**config.mk**
```make
export PLATFORM = ihp-sg13g2
export DESIGN_NAME = rr_arbiter
export DESIGN_NICKNAME = d
export VERILOG_FILES = /design/src/rtl/rr_arbiter.sv
export SDC_FILE = /design/constraint.sdc
export NUM_CORES = 1
export LEC_CHECK = 0
export ABC_AREA = 1
export BUFFER_PORTS_ARGS = -buffer_cell sg13g2_buf_2
export CAP_MARGIN = 25
export CORE_AREA = 22 22 85 88
export DETAILED_ROUTE_END_ITERATION = 10
export DIE_AREA = 0 0 107 110
export PLACE_DENSITY = 0.3
export SETUP_SLACK_MARGIN = 0.02
export SKIP_CTS_REPAIR_TIMING = 1
export SLEW_MARGIN = 20
export SYNTH_ARGS = -nofsm -noshare
export SYNTH_HDL_FRONTEND = slang
export SYNTH_SLANG_ARGS = --single-unit
```
**constraint.sdc**
```tcl
create_clock -name clk -period 0.9 [get_ports clk]
set_input_delay 0.09 -clock clk [delete_from_list [all_inputs] [get_ports clk]]
set_output_delay 0.09 -clock clk [all_outputs]
set_load 0.005 [all_outputs]
```
**src/rtl/rr_arbiter.sv**
```systemverilog
// Registered round-robin arbiter: one-hot grant one edge after request, held until the owner releases.
// Optional hold limit under contention is enabled by defining ARB_HOLD_LIMIT_EN.
module rr_arbiter #(
  parameter int N        = 2,
  parameter int MAX_HOLD = 8
) (
  input  logic                 clk,
  input  logic                 rst,
  input  logic [N-1:0]         request,
  output logic [N-1:0]         grant,
  output logic [$clog2(N)-1:0] grant_id,
  output logic                 busy
);

  localparam int IW = $clog2(N);

  typedef enum logic {S_IDLE, S_GRANT} state_t;

  state_t          r_state;
  logic [N-1:0]    r_grant;
  logic [IW-1:0]   r_grant_id;
  logic            r_busy;
  logic [IW-1:0]   r_ptr;

  logic            w_found;
  logic [IW-1:0]   w_win;
  int              w_idx;
  logic [N-1:0]    w_onehot;
  logic [IW-1:0]   w_ptr_next;
  logic            w_revoke;

  // Scan from the highest offset down so the offset closest to r_ptr wins.
  always_comb begin
    w_found = 1'b0;
    w_win   = r_ptr;
    w_idx   = 0;
    for (int k = N - 1; k >= 0; k--) begin
      w_idx = (int'(r_ptr) + k) % N;
      if (request[w_idx[IW-1:0]]) begin
        w_found = 1'b1;
        w_win   = w_idx[IW-1:0];
      end
    end
  end

  assign w_onehot   = {{(N-1){1'b0}}, 1'b1} << w_win;
  assign w_ptr_next = (r_grant_id == IW'(N - 1)) ? '0 : r_grant_id + 1'b1;

`ifdef ARB_HOLD_LIMIT_EN
  localparam int HW = $clog2(MAX_HOLD + 1);

  logic [HW-1:0] r_hold;
  logic          w_other;

  // r_hold counts completed grant cycles, so the edge that ends cycle MAX_HOLD sees MAX_HOLD-1.
  assign w_other  = |(request & ~r_grant);
  assign w_revoke = w_other && (r_hold >= HW'(MAX_HOLD - 1));
`else
  logic w_unused_hold;

  assign w_unused_hold = (MAX_HOLD == 0);
  assign w_revoke      = 1'b0;
`endif

  always_ff @(posedge clk or negedge rst) begin
    if (!rst) begin
      r_state    <= S_IDLE;
      r_grant    <= '0;
      r_grant_id <= '0;
      r_busy     <= 1'b0;
      r_ptr      <= '0;
`ifdef ARB_HOLD_LIMIT_EN
      r_hold     <= '0;
`endif
    end else begin
      case (r_state)
        S_IDLE: begin
          if (w_found) begin
            r_grant    <= w_onehot;
            r_grant_id <= w_win;
            r_busy     <= 1'b1;
            r_state    <= S_GRANT;
`ifdef ARB_HOLD_LIMIT_EN
            r_hold     <= '0;
`endif
          end
        end
        S_GRANT: begin
          // Release and revocation both pass through IDLE, so handover always has a gap cycle.
          if (!request[r_grant_id] || w_revoke) begin
            r_grant <= '0;
            r_busy  <= 1'b0;
            r_ptr   <= w_ptr_next;
            r_state <= S_IDLE;
          end else begin
`ifdef ARB_HOLD_LIMIT_EN
            if (r_hold != HW'(MAX_HOLD)) r_hold <= r_hold + 1'b1;
`endif
          end
        end
        default: r_state <= S_IDLE;
      endcase
    end
  end

  assign grant    = r_grant;
  assign grant_id = r_grant_id;
  assign busy     = r_busy;

endmodule

```
Word-level counts from Yosys, hierarchy flattened
Index checks and enable logic that the tools add are counted.
{"block": "totals", "regBits": 6, "input_bits": 4, "word_cells": 38}
{"block": "op_classes", "addsub": 2, "order_cmp": 3, "eq_ne": 2, "n_shift": 1, "muxes": 20, "bitwise": 2, "reduce_logical": 3}
{"op": "$mux 1", "count": 15}
{"op": "$lt 1x2->1 const B", "count": 3}
{"op": "$reduce_and 2->1", "count": 3}
{"op": "$mux 2", "count": 2}
{"op": "$ne 2x2->1 const B", "count": 2}
{"op": "$pmux 1 s2", "count": 2}
{"op": "$pmux 2 s2", "count": 1}
{"op": "$add 1x1->1 const B", "count": 2}
{"op": "$not 1->1", "count": 2}
{"op": "$shl 1x1->2 const A", "count": 1}

Logic depth before layout (Yosys ltp)
Gate-level depths: netlist (run 1).
{"block": "depth", "ltp_word": 8, "depth_mapped": 5}

Least setup slack after synthesis (run 1)
Ideal clock, no wire load.
{"block": "synth_timing", "path_type": "reg2reg", "startpoint": "reg r_grant_id (netlist: grant_id)", "endpoint": "reg r_busy (netlist: busy)", "setup_ns": 0.128, "arrival_ns": 0.529, "setup_slack_ns": 0.243, "path_stages_with_launch": 6, "path_buffers": 0, "period_less_slack_ns": 0.657, "cell_sequence": "dfrbpq_1 inv_4 nand2_1 nand3_1 inv_1 o21ai_1"}
{"block": "synth_via", "elab_chain_cells": 4}
{"element": "start: declaration", "line": "21", "source": "logic [IW-1:0] r_grant_id;"}
{"element": "start signal: assignment", "line": "80", "source": "r_grant_id <= w_win;"}
{"element": "$mux 1 (not written as such) (2 in a row)", "line": "90", "source": "if (!request[r_grant_id] || w_revoke) begin"}
{"element": "$ne 2x2->1 (no source line)"}
{"element": "$reduce_and 2->1 (no source line)"}
{"element": "end signal: assignment", "line": "70", "source": "r_busy <= 1'b0;"}
{"element": "end signal: assignment", "line": "81", "source": "r_busy <= 1'b1;"}
{"element": "end signal: assignment", "line": "92", "source": "r_busy <= 1'b0;"}
{"element": "end: declaration", "line": "22", "source": "logic r_busy;"}
Every way passes these cells. The select of a mux whose other input is x is not followed.
A chain may end at the register's enable or synchronous reset.

Worst setup path in the final report (run 1)
Same ends and word-level chain as after synthesis.

==> results of run 1 <==
## layout make-up
type	count	area (µm²)
inverters	6	38.1
multi-input cells	18	154
repair buffers	7	63.5
fillers	314	3460
flip-flops and latches	6	294
clock buffers	3	27.2
## sequential cells by signal, summed over array words and instances (netlist names)
name      flops
busy          1
grant_id      1
grant         2
r_ptr         1
r_state       1
## synthesized netlist by cell type, drive strengths merged
master  n
o21ai   3
a22oi   1
a21oi   2
nor2b   1
nand2   6
inv     6
nand3   3
nand2b  2
dfrbpq  6
## path summary, 6_finish.rpt
| kind | start | to | slack [ns] |
|---|---|---|---|
| setup / recovery | grant_id$_DFFE_PN0P_ | busy$_DFFE_PN0P_ | 0.16 |
| hold / removal | request[0] | r_state$_DFF_PN0_ | 0.15 |
| setup reg to reg | grant_id$_DFFE_PN0P_ | busy$_DFFE_PN0P_ | 0.16 |
| hold reg to reg | grant[1]$_DFFE_PN0P_ | grant[1]$_DFFE_PN0P_ | 0.30 |
| max in group asynchronous | rst | grant[1]$_DFFE_PN0P_ | 0.70 |
| min in group asynchronous | rst | r_state$_DFF_PN0_ | 0.18 |
## kinds of logic after synthesis
family                 synth area share
buffers and inverters            0.0784
AND/OR/NAND/NOR                   0.202
flip-flops                        0.605
AO/OA/AOI/OAI                     0.116
## power groups by stage
| stage | clock network [mW] | registers, mW | logic (mW) |
|---|---|---|---|
| after floorplan | 0 | 0.566 | 0.116 |
| after global placement | 0 | 0.580 | 0.222 |
| after detailed placement | 0 | 0.579 | 0.215 |
| after CTS | 0.128 | 0.575 | 0.215 |
| after global routing | 0.141 | 0.586 | 0.245 |
| final | 0.125 | 0.571 | 0.206 |
## stage by stage
step           utilization  power (mW)  instance area (µm²)  setup WS [ns]  instances
3_5_place_dp         0.136       0.794                  550          0.160         37
3_3_place_gp         0.136       0.802                  550          0.148         37
4_1_cts              0.143       0.919                  577          0.147         40
2_1_floorplan            -       0.682                  486          0.243         30
5_1_grt              0.143       0.972                  577         0.0642         40
6_report             0.143       0.902                  577          0.159         40
## metal layers
layer	vias to the layer above	global-route usage	wire [µm]
Metal1	121	-	-
Metal2	93	0.0302	476
Metal3	0	0.0252	449
Metal4	0	0	0
Metal5	-	0	0
## critical path, cell delays in order, from the launching register on
cell and delay (ns):
sg13g2_dfrbpq_1 0.24, sg13g2_inv_4 0.04, sg13g2_nand2_1 0.04, sg13g2_nand3_1 0.15
sg13g2_inv_1 0.09, sg13g2_o21ai_1 0.06
==> impl_results.md, run 1 <==
- Run status: complete, no violations
- Post-detailed-route wirelength per cell: 23.2 µm
- Worst min-delay path category: input pin to flop
- Global-route wire length before repair: 1520 µm
- Via count of the first global-routing pass: 245
- NumNets Final: 46
- Initial DRT Pass Iterations: 2
- Number of warnings reported in the yosys synthesis log: 1
- Commonest non-fill, non-tap cell in the layout: sg13g2_buf_2
- Count of distinct cell types in the synthesized netlist: 10
- Setup repair after global routing missed its margin: no
- Number of levels in the clock H-tree: 1
- Well Taps: 0
- Maximum count of clock buffers along a single path: 2
- Cell area after synthesis: 486 µm²
- Max-capacitance violation count: 0
- Required arrival time at the worst endpoint: 0.92 ns
- Number of setup violations in the final report: 0
- Critical Setup Path Class: flop to flop
- Number of instances in the synthesized netlist: 30
- Crit path arrival time: 0.76 ns
- Standard-cell row count: 17
- Largest driver fanout on the critical path: 5
- Clock share of power: 0.139
- Fraction of post-synthesis cell area in the top cell type by area: 0.605
- Worst setup EP type: flop
- Hold WS: 0.148 ns
- Global router's overall resource usage: 0.0137
- Initial Util: 0.120
- I/O pin cnt: 8
- Internal power consumption: 687 µW
- Placer Congestion: 0.467
- FF+latch count, synth: 6
- Sum of net half-perimeters after detailed placement: 779 µm
- Total clock buffers created by CTS: 3
- Syn_area_per_cell: 16.2 µm²
- Pins over their fanout limit: 0
- Antenna Diode Count: 0
- Die boundary height: 110 µm
- Global-route congestion overflow total: 0
- Routed vias/inst: 5.35
- Routed Antenna Nets: 0
- Violation count after the first detailed-route iteration: 20
- Share of post-route cells with drive strength above 1: 0.275
- Number of antenna violations at the first check in global routing: 0
- Count of endpoints failing hold in the final timing report: 0
- Worst setup SP type: flop
- Net count after synthesis: 34
- Worst VDD drop: 2.98 mV
- Synth-to-layout area growth: 18.7%
- Number of sinks on the clock net: 6
- Pwr per Cell Area: 1560 mW/mm²
- IO Port Bufs: 7
- Die area: 0.0118 mm²
- Number of cells traversed by the worst hold path: 3
- Count of vias placed by the detailed router: 214
- Slew HR: 0.910
- Setup Total Neg Slack: 0 ns
- Clock skew: 0.000253 ns
- Clk Latency, worst-skew pair: 0.14 ns
- Clock input transition at the sequential cells of the worst setup and hold paths: 0.04 ns
- Die Width: 107 µm
- Leading post-synthesis cells by cell area: sg13g2_dfrbpq_1 60%, sg13g2_nand2_1 9.0%, sg13g2_inv_1 5.6%
- Proportion of power drawn by combinational gates: 0.228
- NetSw: 215 µW
- Net Sw Frac: 0.239
- Post-synthesis cell type with the largest combined area: sg13g2_dfrbpq_1
- Core area: 0.00404 mm²
- Final worst path period need: 0.741 ns
- Share of total power in sequential cells: 0.633
- Final period utilization: 0.824
- Max Clk Rate: 1.35 GHz
- Depth of the worst register-to-register path: 5
- TritonCTS clock tree: built
- Most frequent cells in the layout: 10 x sg13g2_buf_2, 6 x sg13g2_nand2_1, 6 x sg13g2_dfrbpq_1
- DRC: 0
- Worst Tran Pin Value: 0.226 ns
- Sequential area share after synthesis: 0.605
- Clock tree root driver cell: sg13g2_buf_2
- DRT Wirelength: 926 µm
- Total count of max-transition violations in the final report: 0
- Maximum number of pins on one net before global-route repair: 7
- Leakage power of the design: 215 nW
No activity file was read; power rests on OpenSTA's default activity.
==> run 2, diff against run 1 <==
--- a/config.mk
+++ b/config.mk
@@ -5,7 +5,7 @@
 export SDC_FILE = /design/constraint.sdc
 export NUM_CORES = 1
 export LEC_CHECK = 0
-export ABC_AREA = 1
+export ABC_AREA = 0
 export BUFFER_PORTS_ARGS = -buffer_cell sg13g2_buf_2
 export CAP_MARGIN = 25
 export CORE_AREA = 22 22 85 88
==> constraint.sdc (replaced) <==
create_clock -name clk -period 0.8 [get_ports clk]
set_input_delay 0.08 -clock clk [delete_from_list [all_inputs] [get_ports clk]]
set_output_delay 0.08 -clock clk [all_outputs]
set_load 0.005 [all_outputs]
==> impl_results.md, run 2 <==
- Setup repair after global routing missed its margin: no
- Final worst path period need: 0.738 ns
- Multi-input gate area in the final layout: 212 µm²
- Number of sinks on the clock net: 6
- Layout Cells excl Fill: 51
- Proportion of power drawn by combinational gates: 0.311
- Clock input transition at the sequential cells of the worst setup and hold paths: 0.04 ns
- Max-capacitance violation count: 0
- Leakage power of the design: 210 nW
- Most used flip-flop cell after synthesis: sg13g2_dfrbpq_1
- I/O pin cnt: 8
- Total clock buffers created by CTS: 3
- Count of vias placed by the detailed router: 288
- Global-route congestion overflow total: 0
- Well Taps: 0
- Initial DRT Pass Iterations: 3
- NetSw: 298 µW
- Final period utilization: 0.923
- Max FFs per register: 2
- Standard-cell row count: 17
- Max Clk Rate: 1.35 GHz
- Net Sw Frac: 0.257
- Syn_area_per_cell: 16.1 µm²
- Count of distinct cell types in the synthesized netlist: 10
- Run status: complete, no violations
- Routed Antenna Nets: 0
- Delay contributed by the slowest stage of the critical path: 0.20 ns
- Most frequent cells in the layout: 11 x sg13g2_buf_2, 6 x sg13g2_o21ai_1, 6 x sg13g2_buf_1
- Post-layout worst setup margin: 0.0619 ns
- FF+latch count, synth: 6
- TritonCTS clock tree: built
- Via count of the first global-routing pass: 311
- Internal power consumption: 859 µW
- Number of antenna violations at the first check in global routing: 0
- Synth-to-layout area growth: 26.6%
- Crit path arrival time: 0.75 ns
- Total power consumption of the routed design: 1.16 mW
- Critical Setup Path Class: flop to flop
- Clock share of power: 0.122
- Die Width: 107 µm
- IO Port Bufs: 7
- Worst setup SP type: flop
- Placer Congestion: 0.455
- Worst min-delay path category: input pin to asynchronous set/reset pin
- Placed Cells: 48
- Total count of max-transition violations in the final report: 0
- Share of total power in sequential cells: 0.567
- Slew HR: 0.925
- Core area: 0.00404 mm²
- Critical-path cell with the highest stage delay: sg13g2_dfrbpq_2
- Antenna Diode Count: 0
- Routed vias/inst: 5.65
- DRT Wirelength: 1130 µm
- Post-detailed-route wirelength per cell: 22.1 µm
- Worst slack at placement: 0.0188 ns
- Net count after synthesis: 38
- Storage cell area: 296 µm²
- Worst setup EP type: flop
- Number of setup violations in the final report: 0
- Critical path, cell by cell: buf_8 > buf_2 > buf_1 > a21oi_1 > o21ai_1
- Clk Latency, worst-skew pair: 0.14 ns
- Number of instances in the synthesized netlist: 34
- Fill count: 306
- Pins over their fanout limit: 0
- Die boundary height: 110 µm
- Required arrival time at the worst endpoint: 0.81 ns
- Global-route wire length before repair: 1860 µm
- Post-synthesis cell type with the largest combined area: sg13g2_dfrbpq_1
- Die area: 0.0118 mm²
- Maximum number of pins on one net before global-route repair: 9
- DRC: 0
- Pwr per Cell Area: 1670 mW/mm²
- Commonest non-fill, non-tap cell in the layout: sg13g2_buf_2
- Cell area after synthesis: 546 µm²
- Initial Util: 0.135
- Global router's overall resource usage: 0.0159
- Share of post-route cells with drive strength above 1: 0.255
- Clock tree root driver cell: sg13g2_buf_2
- Count of endpoints failing hold in the final timing report: 0
- Ranking of synthesized cells by instance count: 6 x sg13g2_dfrbpq_1, 6 x sg13g2_o21ai_1, 4 x sg13g2_a22oi_1, 4 x sg13g2_nand2_1
- Sum of net half-perimeters after detailed placement: 890 µm
- Clock skew: 0.000649 ns
- Number of levels in the clock H-tree: 1
- Sequential area share after synthesis: 0.538
- Leading post-synthesis cells by cell area: sg13g2_dfrbpq_1 54%, sg13g2_o21ai_1 10%, sg13g2_a22oi_1 7.9%
- Number of warnings reported in the yosys synthesis log: 1
- Worst VDD drop: 3.14 mV
- Worst Tran Pin Value: 0.189 ns
- Violation count after the first detailed-route iteration: 31
- Maximum count of clock buffers along a single path: 2
- Fraction of post-synthesis cell area in the top cell type by area: 0.538
- Largest driver fanout on the critical path: 8
- NumNets Final: 57
## run 2: cell count changes after synthesis, sizes merged, moves of 2 or more
cell   delta
a22oi     +3
o21ai     +3
nand3     -3
inv       -3
nand2     -2
nor2      +3
## run 2: final timing paths
| check | from | end | slack, ns | cells after the start |
|---|---|---|---|---|
| setup / recovery | r_state$_DFF_PN0_ | r_ptr$_DFFE_PN0P_ | 0.06 | 5 |
| hold / removal | rst | grant[1]$_DFFE_PN0P_ | 0.17 | 1 |
| setup reg to reg | r_state$_DFF_PN0_ | r_ptr$_DFFE_PN0P_ | 0.06 | 5 |
| hold reg to reg | busy$_DFFE_PN0P_ | busy$_DFFE_PN0P_ | 0.31 | 2 |
| max in group asynchronous | rst | grant_id$_DFFE_PN0P_ | 0.61 | 1 |
| min in group clk | request[1] | r_state$_DFF_PN0_ | 0.17 | 3 |
## run 2: kinds of logic (layout without fill, tap and decap cells)
| group | Yosys count | after routing | share of synthesized area |
|---|---|---|---|
| buf+inv | 4 | 21 | 0.0731 |
| compound gates | 12 | 12 | 0.212 |
| simple gates | 12 | 12 | 0.176 |
| flops | 6 | 6 | 0.538 |
## run 2: stage by stage
step                utilization  hold WS [ns]  TNS (ns)  area [µm²]
global placement          0.162         0.310         0         653
global route              0.171         0.167         0         691
floorplan                     -         0.177         0         546
detailed placement        0.163         0.297         0         660
CTS                       0.170         0.168  -0.00336         688
finish                    0.171         0.170         0         691
## run 2: critical path, delay by kind of cell (launching register included)
kind | cells | cell delay [ns]
flops | 1 | 0.20
compound gates | 2 | 0.16
buf+inv | 3 | 0.26
## run 2: layer usage
layer / track usage / vias to the layer above / routed length, µm
Metal3: 0.0293 / 2 / 523
Metal2: 0.0347 / 128 / 595
Metal1: - / 158 / -
Metal4: 0 / 0 / 8
Metal5: 0 / - / 0
## run 2: final cells by class
cell class,instances,share of cell area
Sequential cell,6,0.428
Multi-Input combinational cell,24,0.307
Inverter,3,0.0236
Clock buffer,3,0.0394
Timing Repair Buffer,15,0.202
## run 2: power groups by stage
stage | Combinational, mW | Clock, mW | Sequential [mW]
2_1_floorplan | 0.178 | 0 | 0.658
3_3_place_gp | 0.369 | 0 | 0.661
4_1_cts | 0.365 | 0.148 | 0.655
6_report | 0.360 | 0.141 | 0.656
3_5_place_dp | 0.360 | 0 | 0.663
5_1_grt | 0.417 | 0.161 | 0.673
==> run 3, diff against run 2 <==
--- a/config.mk
+++ b/config.mk
@@ -8,9 +8,9 @@
 export ABC_AREA = 0
 export BUFFER_PORTS_ARGS = -buffer_cell sg13g2_buf_2
 export CAP_MARGIN = 25
-export CORE_AREA = 22 22 85 88
+export CORE_AREA = 18 18 81 84
 export DETAILED_ROUTE_END_ITERATION = 10
-export DIE_AREA = 0 0 107 110
+export DIE_AREA = 0 0 99 102
 export PLACE_DENSITY = 0.3
 export SETUP_SLACK_MARGIN = 0.02
 export SKIP_CTS_REPAIR_TIMING = 1
==> constraint.sdc (replaced) <==
create_clock -name clk -period 0.9 [get_ports clk]
set_input_delay 0.09 -clock clk [delete_from_list [all_inputs] [get_ports clk]]
set_output_delay 0.09 -clock clk [all_outputs]
set_load 0.005 [all_outputs]
==> impl_results.md, run 3 (same netlist as run 2, synthesis figures left out) <==
- Run status: complete, no violations
- Share of post-route cells with drive strength above 1: 0.227
- Post-route Metal2 wirelength: 599 µm
- Worst min-delay path category: input pin to asynchronous set/reset pin
- Clock input transition at the sequential cells of the worst setup and hold paths: 0.04 ns
- Routed Antenna Nets: 0
- Global-route wire length before repair: 1700 µm
- Post-detailed-route wirelength per cell: 23.7 µm
- Layout Cells excl Fill: 44
- Initial Util: 0.136
- Worst VDD drop: 6.53 mV
- NumNets Final: 50
- Commonest non-fill, non-tap cell in the layout: sg13g2_buf_2
- Worst setup SP type: flop
- Routed vias/inst: 5.82
- Number of antenna violations at the first check in global routing: 0
- Total clock buffers created by CTS: 3
- Setup repair after global routing missed its margin: no
- Count of endpoints failing hold in the final timing report: 0
- Violation count after the first detailed-route iteration: 21
- Required arrival time at the worst endpoint: 0.92 ns
- Max FFs per register: 2
- Critical Setup Path Class: flop to flop
- Worst Tran Pin Value: 0.188 ns
- Global-route congestion overflow total: 0
- Antenna Diode Count: 0
- Clock tree root driver cell: sg13g2_buf_2
- Slew HR: 0.925
- Initial DRT Pass Iterations: 4
- DRT Wirelength: 1040 µm
- IO Port Bufs: 7
- Crit path arrival time: 0.74 ns
- Pins over their fanout limit: 0
- DRC: 0
- Maximum count of clock buffers along a single path: 2
- Largest driver fanout on the critical path: 7
- Worst setup EP type: flop
- I/O pin cnt: 8
- Synth-to-layout area growth: 13.6%
- Most frequent cells in the layout: 10 x sg13g2_buf_2, 6 x sg13g2_o21ai_1, 6 x sg13g2_dfrbpq_1
- Die boundary height: 102 µm
- Well Taps: 0
- Setup Total Neg Slack: 0 ns
- Placed Cells: 41
- Clk Latency, worst-skew pair: 0.14 ns
- Routed wl Metal3: 443 µm
- Standard-cell row count: 17
- Number of setup violations in the final report: 0
- Max Clk Rate: 1.40 GHz
- Number of sinks on the clock net: 6
- Clock skew: 0.000188 ns
- Leakage power of the design: 212 nW
- Pwr per Cell Area: 1540 mW/mm²
- Sum of net half-perimeters after detailed placement: 840 µm
- Final worst path period need: 0.716 ns
- Die Width: 99 µm
- Final period utilization: 0.796
- TritonCTS clock tree: built
- Total count of max-transition violations in the final report: 0
- Depth of the worst register-to-register path: 4
- Core area: 0.00401 mm²
- Global router's overall resource usage: 0.0169
- Metal4 WL: 0 µm
- Placer Congestion: 0.436
- Die area: 0.0101 mm²
- Number of levels in the clock H-tree: 1
- Via count of the first global-routing pass: 264
- Maximum number of pins on one net before global-route repair: 8
- Count of vias placed by the detailed router: 256
- Max-capacitance violation count: 0
## run 3: cell types whose count changed in the layout (fill, tap and decap cells not counted), sizes merged
cell / previous run / this run
buf: 18 / 11
## run 3: per-stage QoR
step | hold WS [ns] | area, µm² | power, mW | util | worst slack, ns
final | 0.178 | 621 | 0.953 | 0.155 | 0.184
after global routing | 0.177 | 621 | 1.03 | 0.155 | 0.111
after CTS | 0.169 | 621 | 0.970 | 0.155 | 0.170
after detailed placement | 0.305 | 593 | 0.844 | 0.148 | 0.195
after global placement | 0.323 | 593 | 0.857 | 0.148 | 0.170
after floorplan | 0.187 | 546 | 0.743 | - | 0.330
## run 3: path summary, 6_finish.rpt
kind | start | end | slack (ns)
worst max-delay path | r_state$_DFF_PN0_ | r_ptr$_DFFE_PN0P_ | 0.18
worst min-delay path | rst | r_state$_DFF_PN0_ | 0.18
worst max register to register | r_state$_DFF_PN0_ | r_ptr$_DFFE_PN0P_ | 0.18
worst min register to register | busy$_DFFE_PN0P_ | busy$_DFFE_PN0P_ | 0.31
max in group asynchronous | rst | grant[0]$_DFFE_PN0P_ | 0.70
min in group clk | request[1] | r_state$_DFF_PN0_ | 0.18
## run 3: area by class of cell
cell class	count	area (µm²)
multi-input combinational	24	212
fill	303	3390
inverter	3	16.3
clock buffer	3	27.2
timing repair buffer	8	70.8
sequential	6	294
## run 3: critical path, cell delays in order (launching register included)
cell             delay, ns
sg13g2_dfrbpq_1       0.25
sg13g2_buf_1          0.15
sg13g2_inv_1          0.05
sg13g2_o21ai_1        0.09
sg13g2_o21ai_1        0.06
## run 3: report_power, final
part	switching, mW	internal, mW	total, mW
Sequential	0.0754	0.524	0.600
Clock	0.0589	0.0654	0.125
Combinational	0.112	0.117	0.229
Total	0.246	0.706	0.953
## run 3: metal layers
layer   vias to the layer above  share of wire  track usage
Metal3                        0           0.43       0.0282
Metal2                      116           0.57       0.0404
Metal5                        -              0            0
Metal1                      140              -            -
Metal4                        0              0            0
